File: config.mk
export PLATFORM = asap7
export DESIGN_NAME = gcd_initiator
export DESIGN_NICKNAME = d
export VERILOG_FILES = /design/src/rtl/gcd_pkg.sv /design/src/rtl/gcd_vec_rom.sv /design/src/rtl/gcd_initiator.sv
export SDC_FILE = /design/constraint.sdc
export NUM_CORES = 1
export LEC_CHECK = 0
export BUFFER_PORTS_ARGS = -buffer_cell BUFx2_ASAP7_75t_R
export CAP_MARGIN = 10
export CORE_ASPECT_RATIO = 1.1
export CORE_MARGIN = 1.5
export CORE_UTILIZATION = 35
export CORNER = TC
export CTS_BUF_LIST = BUFx8_ASAP7_75t_R
export CTS_CLUSTER_SIZE = 20
export DETAILED_ROUTE_END_ITERATION = 10
export GPL_ROUTABILITY_DRIVEN = 0
export HOLD_SLACK_MARGIN = 6.0
export PLACE_DENSITY = 0.65
export SLEW_MARGIN = 20
export SYNTH_ARGS = -nofsm -noshare
export SYNTH_HDL_FRONTEND = slang
export SYNTH_SLANG_ARGS = --single-unit
File: constraint.sdc
# times in ps, capacitances in fF
create_clock -name clk -period 510 [get_ports clk]
set_input_delay 25.5 -clock clk [delete_from_list [all_inputs] [get_ports clk]]
set_output_delay 25.5 -clock clk [all_outputs]
set_load 5 [all_outputs]
File: src/rtl/gcd_pkg.sv
// Shared definitions for the GCD self-test initiator: FSM states, sizes and the
// fixed operand/expected-result table.
package gcd_pkg;
    localparam int WIDTH   = 4;
    localparam int NUM_VEC = 8;
    localparam int IDX_W   = $clog2(NUM_VEC);

    typedef enum logic [2:0] {
        S_IDLE,
        S_ISSUE,
        S_WAIT,
        S_CHECK,
        S_DONE
    } state_t;

    localparam logic [WIDTH-1:0] VEC_X [NUM_VEC] = '{4'd12, 4'd15, 4'd9, 4'd7, 4'd10, 4'd14, 4'd15, 4'd13};
    localparam logic [WIDTH-1:0] VEC_Y [NUM_VEC] = '{4'd8,  4'd5,  4'd6, 4'd3, 4'd10, 4'd4,  4'd15, 4'd11};
    localparam logic [WIDTH-1:0] VEC_E [NUM_VEC] = '{4'd4,  4'd5,  4'd3, 4'd1, 4'd10, 4'd2,  4'd15, 4'd1};
endpackage

File: src/rtl/gcd_vec_rom.sv
// Combinational vector table: index -> operands and expected GCD.
module gcd_vec_rom
    import gcd_pkg::*;
(
    input  logic [IDX_W-1:0] idx,
    output logic [WIDTH-1:0] x,
    output logic [WIDTH-1:0] y,
    output logic [WIDTH-1:0] expected
);
    always_comb begin
        x        = VEC_X[idx];
        y        = VEC_Y[idx];
        expected = VEC_E[idx];
    end
endmodule

File: src/rtl/gcd_initiator.sv
// Self-test initiator: walks the vector table through the GCD core, one go per
// vector, and tallies matches, mismatches and timeouts. All outputs registered.
module gcd_initiator
    import gcd_pkg::*;
#(
    parameter int TIMEOUT = 255
) (
    input  logic             clk,
    input  logic             clr,
    input  logic             start,
    output logic [WIDTH-1:0] x_o,
    output logic [WIDTH-1:0] y_o,
    output logic             go_o,
    input  logic             done_i,
    input  logic [WIDTH-1:0] gcd_i,
    output logic [WIDTH-1:0] result_o,
    output logic [IDX_W-1:0] vec_idx,
    output logic             busy,
    output logic             finished,
    output logic [3:0]       pass_cnt,
    output logic [3:0]       fail_cnt,
    output logic             timeout
);
    localparam logic [7:0] TMO = 8'(TIMEOUT);

    state_t           state_q, state_d;
    logic [7:0]       cnt_q;
    logic             vec_tmo_q;
    logic [WIDTH-1:0] exp_q;
    logic [IDX_W-1:0] rom_idx;
    logic [WIDTH-1:0] rom_x, rom_y, rom_e;

    // Only two places load operands: run start (vector 0) and CHECK (next vector).
    assign rom_idx = (state_q == S_CHECK) ? vec_idx + 3'd1 : '0;

    gcd_vec_rom u_rom (
        .idx      (rom_idx),
        .x        (rom_x),
        .y        (rom_y),
        .expected (rom_e)
    );

    always_comb begin
        state_d = state_q;
        case (state_q)
            S_IDLE, S_DONE: if (start) state_d = S_ISSUE;
            S_ISSUE:        state_d = S_WAIT;
            S_WAIT:         if (done_i || cnt_q == TMO) state_d = S_CHECK;
            S_CHECK:        state_d = (vec_idx == IDX_W'(NUM_VEC - 1)) ? S_DONE : S_ISSUE;
            default:        state_d = S_IDLE;
        endcase
    end

    always_ff @(posedge clk) begin
        if (clr) begin
            state_q   <= S_IDLE;
            cnt_q     <= '0;
            vec_tmo_q <= 1'b0;
            exp_q     <= '0;
            x_o       <= '0;
            y_o       <= '0;
            go_o      <= 1'b0;
            result_o  <= '0;
            vec_idx   <= '0;
            busy      <= 1'b0;
            finished  <= 1'b0;
            pass_cnt  <= '0;
            fail_cnt  <= '0;
            timeout   <= 1'b0;
        end else begin
            state_q <= state_d;
            go_o    <= (state_d == S_ISSUE);
            case (state_q)
                S_IDLE, S_DONE: begin
                    if (start) begin
                        pass_cnt <= '0;
                        fail_cnt <= '0;
                        timeout  <= 1'b0;
                        result_o <= '0;
                        finished <= 1'b0;
                        vec_idx  <= '0;
                        busy     <= 1'b1;
                        x_o      <= rom_x;
                        y_o      <= rom_y;
                        exp_q    <= rom_e;
                    end
                end
                S_ISSUE: begin
                    cnt_q     <= '0;
                    vec_tmo_q <= 1'b0;
                end
                S_WAIT: begin
                    // A response landing on the timeout cycle still counts as a response.
                    if (done_i) begin
                        result_o <= gcd_i;
                    end else if (cnt_q == TMO) begin
                        timeout   <= 1'b1;
                        vec_tmo_q <= 1'b1;
                    end else begin
                        cnt_q <= cnt_q + 8'd1;
                    end
                end
                S_CHECK: begin
                    if (!vec_tmo_q && result_o == exp_q) pass_cnt <= pass_cnt + 4'd1;
                    else                                 fail_cnt <= fail_cnt + 4'd1;
                    if (vec_idx == IDX_W'(NUM_VEC - 1)) begin
                        busy     <= 1'b0;
                        finished <= 1'b1;
                    end else begin
                        vec_idx <= vec_idx + 3'd1;
                        x_o     <= rom_x;
                        y_o     <= rom_y;
                        exp_q   <= rom_e;
                    end
                end
                default: ;
            endcase
        end
    end
endmodule
==> out/qor.txt, run 1 <==
Final HPWL DP: 457 um
Gr usage total: 4.96%
DRT antenna net count: 0
Mean post-synth cell area: 0.125 um^2
Sequential element share of the synthesized area: 37.9%
Clock latency on the worst-skew pair: 49 ps
Layout Skew: 3.11 ps
1st-iter DRT viols: 73
Top-count cell post-synth: INVx1
Clock Power Share: 34.4%
Sw frac: 26.8%
Post-Syn Nets: 267
Status: finished, final reports clean
DR vias/cell: 6.52
Final Critical Period: 300 ps
IO Pins: 35
Largest net degree at the start of global routing: 28
Hold path cells: 3
Filler instances: 462
Cell depth of the worst setup path: 5
Combinational power share: 16.7%
Global route overflow: 0
Sequential power share: 48.9%
Distinct cell type count after synthesis: 33
Async set-reset flop share out of synthesis: 0%
Hold slack: 7.73 ps
Ys flop type: DFFHQNx1
#FFs+latches synth: 42
Endpoints failing setup: 0
Largest cells by area after synthesis: DFFHQNx1 38%, NOR2x1 6.2%, INVx1 5.8%
# hold bufs at CTS: 0
Worst EP required: 554 ps
Power density cells: 5840 nW/um^2
Core area: 88.7 um^2
Port Buffers: 34
Crit end category: register
Chip width: 12.2 um
Vias in the first global route: 2149
Setup Fix Bufs, Post-CTS: 0
Synthesized area: 32.3 um^2
FF-to-FF path depth: 5
Vias: 2346
Min-Delay Endpoint: state_q[2]
Initial Util: 36.4%
Die ar.: 159 um^2
Worst r2r dst: x_o[0]
Max-cap violation count: 0
Final #Nets: 295
Final Cell Area: 37.0 um^2
Worst Path Max Fanout: 20
Worst-Margin Slew: 146 ps
Hold Startpoint: start
Cell Int Power: 0.158 mW
Die H: 13.1 um
Fraction of layout cells with a size suffix above 1: 33.3%
Antenna cells: 0
Max Clk Rate: 3330 MHz
TritonCTS buffer count: 5
Worst Path Arrival: 344 ps
Final WL: 634 um
Yosys top cell area share: 37.9%
Area growth syn-to-layout: 14.8%
Crit Path Category: register to register
Synth Instances: 259
Crit path launch: state_q[1]
Post-DR wirelength/cell: 1.76 um
Longest Clk Path Bufs: 2
Setup tns final: 0 ps
CTS sink count: 42
Worst r2r src: state_q[1]
Peak supply drop: 1.96 mV
Final hold violations: 0
Clock-pin transition on the worst setup and hold timing paths: 17 ps
Sw Pwr: 0.0580 mW
CTS tree: built
Relative slew slack: 54.3%
CP Launch Type: register
Cell family with most CP delay: simple AND/OR/NAND/NOR gates
Leak pwr: 32.7 nW
Number of detailed-route iterations in the first pass: 4
Buf/Inv on CP: 1
Final Cycle Share: 58.8%
Top cells by count, synth: 43 x INVx1, 42 x DFFHQNx1, 23 x NOR2x1
Post-CTS sizing: 0
Crit path largest cell delay: 86 ps
Hold Path Class: input port to register
Synth area leader: DFFHQNx1
Core Rows: 36
Final design utilization: 41.8%
RSZ-0062 raised after global routing: false
Final Max Slew Viols: 0
Critical Path, Cell by Cell: INVx1 -> AND3x1 -> AND4x1 -> NOR2x1 -> OA211x2
Area after DPL: 35.9 um^2
Drt drc: 0
Root buf cell: BUFx8
Syn. warnings: 1
Setup slack, reg-to-reg: 210 ps
Slowest CP cell: AND3x1
First-pass GRT wire length: 1030 um
H-tree depth: 2
-- per-stage QoR --
step                total power, mW  setup slack [ps]  std cells
finish                        0.216               210        360
global route                  0.222               196        360
CTS                           0.217               211        360
detailed placement            0.145               214        352
global placement              0.145               219        352
floorplan                     0.139               239        259
-- placed cells by master (no fill, tap or decap), types with 2 or more instances in the layout --
master    instances
AO22x1            7
BUFx8             6
OR5x1             3
AOI21x1           5
AND4x1            4
AO21x1           14
BUFx2            34
AO32x1            5
AO33x2            3
OAI22x1           2
AND2x2           10
AO221x1           4
AND3x1            5
AOI211x1          5
OA211x2           8
OR2x2             9
NOR2x1           23
NAND2x1           7
INVx1            44
AOI221x1          2
DFFHQNx1         42
OA21x2           18
OR3x1            15
OR4x1             3
-- power groups by stage --
stage               sequential [mW]  combinational (mW)  clock, mW
finish                        0.106              0.0362     0.0745
global route                  0.106              0.0381     0.0782
CTS                           0.106              0.0365     0.0751
detailed placement            0.109              0.0363          0
global placement              0.109              0.0364          0
floorplan                     0.108              0.0307          0
-- logic make-up (layout without fill, tap and decap cells) --
logic type / after synthesis / count (layout) / synth area share (%)
AOI/OAI and AO/OA: 78 / 78 / 29.7
DFF: 42 / 42 / 37.9
xor gates and xnor gates: 1 / 1 / 0.497
and+or+nand+nor: 81 / 81 / 22.7
buffers and inverters: 56 / 85 / 8.81
adders and majority gates: 1 / 1 / 0.407
-- final cells by class --
type,instances,area (um^2),area share [%]
flip-flops and latches,42,12.2,33.1
well taps,72,2.10,5.67
clock buffers,6,1.05,2.83
clock inverters,2,0.102,0.275
repair buffers,34,2.48,6.69
multi-input cells,161,17.2,46.4
inverters,43,1.88,5.08
-- registers in the layout (all words and copies together) (netlist names), 3 cells and up --
signal / flops
result_o: 4
x_o: 4
pass_cnt: 4
cnt_q: 8
vec_idx: 3
exp_q: 3
fail_cnt: 4
y_o: 4
state_q: 3
-- worst max-delay path by stage --
stage          slack (ps)       end
2_1_floorplan         239  cnt_q[1]
6_report              210    x_o[0]
3_5_place_dp          214    x_o[0]
4_1_cts               211    x_o[0]
5_1_grt               196    x_o[3]
3_3_place_gp          219    x_o[3]
-- worst reg2reg max path, stage delays in order (launching register included) --
cell and delay [ps]:
DFFHQNx1 64, INVx1 37, AND3x1 86, AND4x1 48, NOR2x1 14, OA211x2 46
-- layer usage --
layer,wire length (um),vias up,GRT usage [%]
M7,0,-,0
M6,0,0,0
M5,19,0,1.57
M4,64,21,2.02
M3,286,130,9.06
M2,265,1233,11.6
M1,-,962,-
Note: power is estimated with default switching activity, not from simulation.
==> inputs of run 2 (changes only) <==
--- a/config.mk
+++ b/config.mk
@@ -16,7 +16,7 @@
 export DETAILED_ROUTE_END_ITERATION = 10
 export GPL_ROUTABILITY_DRIVEN = 0
 export HOLD_SLACK_MARGIN = 6.0
-export PLACE_DENSITY = 0.65
+export PLACE_DENSITY = 0.67
 export SLEW_MARGIN = 20
 export SYNTH_ARGS = -nofsm -noshare
 export SYNTH_HDL_FRONTEND = slang
==> constraint.sdc (replaced) <==
# times in ps, capacitances in fF
create_clock -name clk -period 268 [get_ports clk]
set_input_delay 13.4 -clock clk [delete_from_list [all_inputs] [get_ports clk]]
set_output_delay 13.4 -clock clk [all_outputs]
set_load 5 [all_outputs]
==> run 2 against run 1 <==
Hold slack gained 1.4 ps. Largest power group unchanged. Combinational power grew 110%. Flip-flop and latch count is the same. Largest cell class unchanged. Design area grew 5.6%. Maximum frequency grew 16%. Register-to-register slack lost 200 ps. Routed wire length grew 2.7%. Die area is the same. Clock power grew 79%.
==> out/qor.txt, run 2 (synthesis results as in run 1) <==
Status: finished, final reports clean
# hold bufs at CTS: 6 (+6)
Fraction of layout cells with a size suffix above 1: 39.0% (+5.6 points)
TritonCTS buffer count: 5 (unchanged)
Top Usage Layer GRT: M2
Number of detailed-route iterations in the first pass: 2 (-2)
Final HPWL DP: 486 um (+6.3%)
Max Clk Rate: 3850 MHz (+16%)
Final Max Slew Viols: 0 (unchanged)
Core Rows: 36 (unchanged)
Worst Path Max Fanout: 10 (-50%)
Worst Path Arrival: 298 ps (-46 ps)
Root buf cell: BUFx8
Grt M4 use: 1.67% (-0.35 points)
Cell family with most CP delay: simple AND/OR/NAND/NOR gates
Sw Pwr: 0.114 mW (+96%)
Worst-Margin Slew: 75.4 ps (-70.7 ps)
Setup Fix Bufs, Post-CTS: 0 (unchanged)
Initial Util: 36.4% (unchanged)
Largest Register: cnt_q
Filler instances: 472 (+2.2%)
M3 Track Usage GR: 9.47% (+0.41 points)
CTS tree: built
Core area: 88.7 um^2 (unchanged)
Leading cell type in the layout, fill and taps excluded: INVx1
Die H: 13.1 um (unchanged)
Sw frac: 27.7% (+0.94 points)
Antenna cells: 0 (unchanged)
Clock-pin transition on the worst setup and hold timing paths: 17 ps (about the same)
Final hold violations: 0 (unchanged)
Worst r2r src: exp_q[1]
Max FFs per register: 8 (unchanged)
Final Cycle Share: 96.9% (+38 points)
DRT antenna net count: 0 (unchanged)
Area growth syn-to-layout: 21.2%
Setup tns final: 0 ps (unchanged)
DR vias/cell: 6.41 (-1.6%)
Hold path cells: 3 (unchanged)
Largest net degree at the start of global routing: 18 (-36%)
Hold Startpoint: clr
Relative slew slack: 76.4% (+22 points)
Min-Delay Endpoint: pass_cnt[2]
Final Cell Area: 39.1 um^2 (+5.6%)
GRT M2 Usage: 12.1% (+0.51 points)
1st-iter DRT viols: 65 (-11%)
Sequential power share: 48.9% (about the same)
Buf/Inv on CP: 0 (-1)
Longest Clk Path Bufs: 2 (unchanged)
Area after DPL: 37.6 um^2 (+4.8%)
Die ar.: 159 um^2 (unchanged)
Gr usage total: 5.05% (+0.098 points)
Clock latency on the worst-skew pair: 49 ps (about the same)
Endpoints failing setup: 0 (unchanged)
Max-cap violation count: 0 (unchanged)
Worst EP required: 307 ps (-247 ps)
Layout Skew: 3.05 ps (-0.0688 ps)
Hold slack: 9.12 ps (+1.39 ps)
Drt drc: 0 (unchanged)
Setup slack, reg-to-reg: 8 ps (-202 ps)
Post-DR wirelength/cell: 1.69 um (-4.0%)
Leak pwr: 36.4 nW (+11%)
Worst r2r dst: pass_cnt[3]
Hold Path Class: input port to register
Chip width: 12.2 um (unchanged)
Final WL: 651 um (+2.7%)
Vias: 2469 (+5.2%)
Post-CTS sizing: 0 (unchanged)
First-pass GRT wire length: 1070 um (+3.7%)
Critical Path, Cell by Cell: XOR2x2 -> OR4x1 -> NOR2x1 -> AND5x1 -> OA21x2
IO Pins: 35 (unchanged)
Crit end category: register
H-tree depth: 2 (unchanged)
CTS sink count: 42 (unchanged)
Most frequent cells in the layout: 43 x INVx1, 42 x DFFHQNx1, 40 x BUFx2
Combinational power share: 18.8% (+2.1 points)
Crit Path Category: register to register
Power density cells: 10500 nW/um^2 (+79%)
Global route overflow: 0 (unchanged)
Clock Power Share: 32.4% (-2.0 points)
Final Critical Period: 260 ps (-40.4 ps)
CP Launch Type: register
Port Buffers: 34 (unchanged)
Final #Nets: 320 (+8.5%)
Peak supply drop: 3.03 mV (+55%)
Cell Int Power: 0.296 mW (+87%)
Slowest CP cell: DFFHQNx1
RSZ-0062 raised after global routing: false
Crit path largest cell delay: 58 ps (-28 ps)
FF-to-FF path depth: 5 (unchanged)
Vias in the first global route: 2260 (+5.2%)
==> run 2: final cells by class <==
| cell class | count | area, um^2 | share of cell area [%] |
|---|---|---|---|
| clock buffers | 5 | 0.875 | 2.24 |
| clock inverters | 3 | 0.190 | 0.485 |
| inverters | 43 | 1.88 | 4.81 |
| multi-input cells | 161 | 17.2 | 43.9 |
| flip-flops and latches | 42 | 12.2 | 31.3 |
| well taps | 72 | 2.10 | 5.37 |
| repair buffers | 59 | 4.64 | 11.9 |
==> run 2: how the worst max path moves through the flow <==
stage | startpoint | endpoint | cells past startpoint
after CTS | exp_q[1] | pass_cnt[3] | 5
after global placement | exp_q[1] | fail_cnt[2] | 5
after global routing | exp_q[1] | fail_cnt[3] | 5
after floorplan | cnt_q[0] | cnt_q[1] | 6
final | exp_q[1] | pass_cnt[3] | 5
after detailed placement | exp_q[1] | fail_cnt[2] | 5
==> run 2: worst register-to-register path, delay by kind of cell (launching register included) <==
family | cells | stage delay [ps]
flip-flops | 1 | 58
XOR/XNOR | 1 | 32
AO/OA/AOI/OAI | 1 | 22
AND/OR/NAND/NOR | 3 | 138
==> run 2: power groups by stage <==
stage	registers, mW	logic (mW)	clock network, mW
final	0.200	0.0768	0.133
after global routing	0.200	0.0805	0.140
after CTS	0.200	0.0773	0.134
after detailed placement	0.207	0.0755	0
after global placement	0.207	0.0754	0
after floorplan	0.206	0.0584	0
==> run 2: metrics by stage <==
| stage | power [mW] | cells | worst slack, ps | utilization [%] |
|---|---|---|---|---|
| after floorplan | 0.265 | 259 | -1.68 | - |
| after global placement | 0.282 | 371 | 8.91 | 42.4 |
| after detailed placement | 0.282 | 371 | 7.15 | 42.4 |
| after CTS | 0.412 | 385 | 10.2 | 44.1 |
| after global routing | 0.421 | 385 | 0.460 | 44.1 |
| final | 0.410 | 385 | 8.40 | 44.1 |
==> run 2: routing by layer <==
metal / wire [um] / vias to the layer above
M7: 0 / -
M1: - / 1012
M4: 48 / 22
M6: 0 / 0
M3: 301 / 120
M2: 285 / 1315
M5: 15 / 0
==> inputs of run 3 (changes only) <==
--- a/config.mk
+++ b/config.mk
@@ -16,7 +16,7 @@
 export DETAILED_ROUTE_END_ITERATION = 10
 export GPL_ROUTABILITY_DRIVEN = 0
 export HOLD_SLACK_MARGIN = 6.0
-export PLACE_DENSITY = 0.67
+export PLACE_DENSITY_LB_ADDON = 0.08
 export SLEW_MARGIN = 20
 export SYNTH_ARGS = -nofsm -noshare
 export SYNTH_HDL_FRONTEND = slang
==> constraint.sdc (replaced) <==
# times in ps, capacitances in fF
create_clock -name clk -period 268 [get_ports clk]
set_input_delay 40.2 -clock clk [delete_from_list [all_inputs] [get_ports clk]]
set_output_delay 40.2 -clock clk [all_outputs]
set_load 5 [all_outputs]
==> run 3 against run 2 <==
Hold slack better by 8.6 ps. Clock power about the same. Utilization down 0.15 points. Non-clock buffer count down 4. Clock-buffer cell count unchanged. Sequential power about the same. Largest cell class unchanged. Largest power group unchanged.
==> out/qor.txt, run 3 (synthesis results as in run 1) <==
Status: finished, final reports clean
Max Clk Rate: 3840 MHz (-0.30%)
Storage element area: 12.2 um^2 (unchanged)
Filler instances: 504 (+6.8%)
Routed wl M4: 45 um (-6.3%)
Number of detailed-route iterations in the first pass: 4 (+2)
First-pass GRT wire length: 1130 um (+5.1%)
Chip width: 12.2 um (unchanged)
Crit end category: output port
Crit Path Category: register to output port
CTS tree: built
Sw frac: 28.1% (+0.34 points)
CP Launch Type: register
CTS sink count: 42 (unchanged)
TritonCTS buffer count: 5 (unchanged)
Sw Pwr: 0.116 mW (+1.8%)
Initial Util: 36.4% (unchanged)
Routed wl M3: 316 um (+5.0%)
H-tree depth: 2 (unchanged)
Power density cells: 10600 nW/um^2 (+0.94%)
IO Pins: 35 (unchanged)
RSZ-0062 raised after global routing: false
Vias in the first global route: 2340 (+3.5%)
Global route overflow: 0 (unchanged)
Final Critical Period: 260 ps (+0.775 ps)
Longest Clk Path Bufs: 2 (unchanged)
Sequential power share: 48.6% (-0.3 points)
Final WL: 691 um (+6.1%)
Post-DR wirelength/cell: 1.81 um (+7.3%)
Die ar.: 159 um^2 (unchanged)
Leak pwr: 36.6 nW (+0.55%)
Core Rows: 36 (unchanged)
Worst-Margin Slew: 79.6 ps (+4.14 ps)
Final Cycle Share: 97.2% (+0.29 points)
Vias: 2435 (-1.4%)
Die H: 13.1 um (unchanged)
Largest net degree at the start of global routing: 15 (-3)
Max-cap violation count: 0 (unchanged)
Cell Int Power: 0.296 mW (+0.12%)
DRT antenna net count: 0 (unchanged)
Combinational power share: 18.7% (about the same)
Leading cell type in the layout, fill and taps excluded: INVx1
Endpoints failing setup: 0 (unchanged)
Clock latency on the worst-skew pair: 49 ps (about the same)
Clock Power Share: 32.7% (+0.3 points)
Peak supply drop: 3.35 mV (+10%)
Root buf cell: BUFx8
Sum of routed wire segments on M2: 308 um (+8.1%)
DR vias/cell: 6.39 (-0.34%)
Relative slew slack: 75.1% (-1.3 points)
Footprint of the multi-input gates: 17.2 um^2 (+0.34%)
Layout Skew: 2.54 ps (-0.501 ps)
Placement Setup Slack: 6.19 ps (-0.961 ps)
Antenna cells: 0 (unchanged)
Pwr Total: 0.412 mW (+0.60%)
Largest Register: cnt_q
Port Buffers: 34 (unchanged)
Hold Path Class: input port to register
Gr usage total: 5.44% (+0.38 points)
Drt drc: 0 (unchanged)
Clock-pin transition on the worst setup and hold timing paths: 18 ps (about the same)
Area growth syn-to-layout: 20.8%
Setup Fix Bufs, Post-CTS: 0 (unchanged)
Fraction of layout cells with a size suffix above 1: 38.2% (-0.79 points)
Core area: 88.7 um^2 (unchanged)
Setup slack, reg-to-reg: 9 ps (about the same)
Max FFs per register: 8 (unchanged)
Final HPWL DP: 516 um (+6.2%)
Final hold violations: 0 (unchanged)
Highest routed layer: M5
Worst Path Max Fanout: 7 (-3)
Final WS setup: 7.62 ps (-0.775 ps)
Worst Path Arrival: 220 ps (-78 ps)
Worst EP required: 228 ps (-79 ps)
Final Max Slew Viols: 0 (unchanged)
Final #Nets: 316 (-1.3%)
1st-iter DRT viols: 55 (-15%)
Most frequent cells in the layout: 44 x INVx1, 42 x DFFHQNx1, 34 x BUFx2
-- run 3: cell count changes in the layout (fill, tap and decap cells not counted), sizes merged --
cell  change
BUF       -4
-- run 3: metal layers --
| layer | global-route usage, % | up-vias |
|---|---|---|
| M2 | 12.8 | 1322 |
| M6 | 0 | 0 |
| M4 | 1.79 | 23 |
| M5 | 1.63 | 0 |
| M7 | 0 | - |
| M3 | 10.2 | 86 |
| M1 | - | 1004 |
-- run 3: path summary, 6_finish.rpt --
| kind | endpoint | startpoint | depth (start not counted) |
|---|---|---|---|
| worst min-delay path | pass_cnt[2] | clr | 2 |
| worst max-delay path | vec_idx[0] | vec_idx[0] | 3 |
| worst max register to register | x_o[3] | state_q[1] | 6 |
| worst min register to register | cnt_q[7] | cnt_q[7] | 1 |
-- run 3: critical path, stage by stage (launching register included) --
cell	delay, ps
DFFHQNx1	76
BUFx3	37
INVx1	23
BUFx2	34
-- run 3: layout make-up --
type	count	share of cell area, %
clock inverter	3	0.524
multi-input combinational	161	44.2
inverter	43	4.82
sequential	42	31.4
clock buffer	5	2.24
tap	72	5.39
timing repair buffer	55	11.4
-- run 3: power groups by stage --
stage                     clock (mW)  combinational, mW  sequential, mW
after global placement             0             0.0773           0.207
after detailed placement           0             0.0769           0.207
final                          0.135             0.0770           0.200
after CTS                      0.137             0.0772           0.200
after floorplan                    0             0.0584           0.206
after global routing           0.143             0.0811           0.200
-- run 3: per-stage QoR --
stage / hold WS [ps] / util, % / area, um^2 / cells / TNS (ps)
floorplan: 53.6 / - / 32.3 / 259 / -6.87
global placement: 59.2 / 42.7 / 37.8 / 373 / 0
CTS: 17.6 / 43.9 / 38.9 / 381 / 0
global route: 18.9 / 44.0 / 39.0 / 381 / 0
finish: 17.7 / 44.0 / 39.0 / 381 / 0
detailed placement: 59.3 / 42.7 / 37.8 / 373 / 0
-- run 3: repair_timing --
action                                  in CTS  in global routing
hold buffers                                 0                  0
endpoints found under the setup margin       0                  3
gates resized for setup                      0                  1
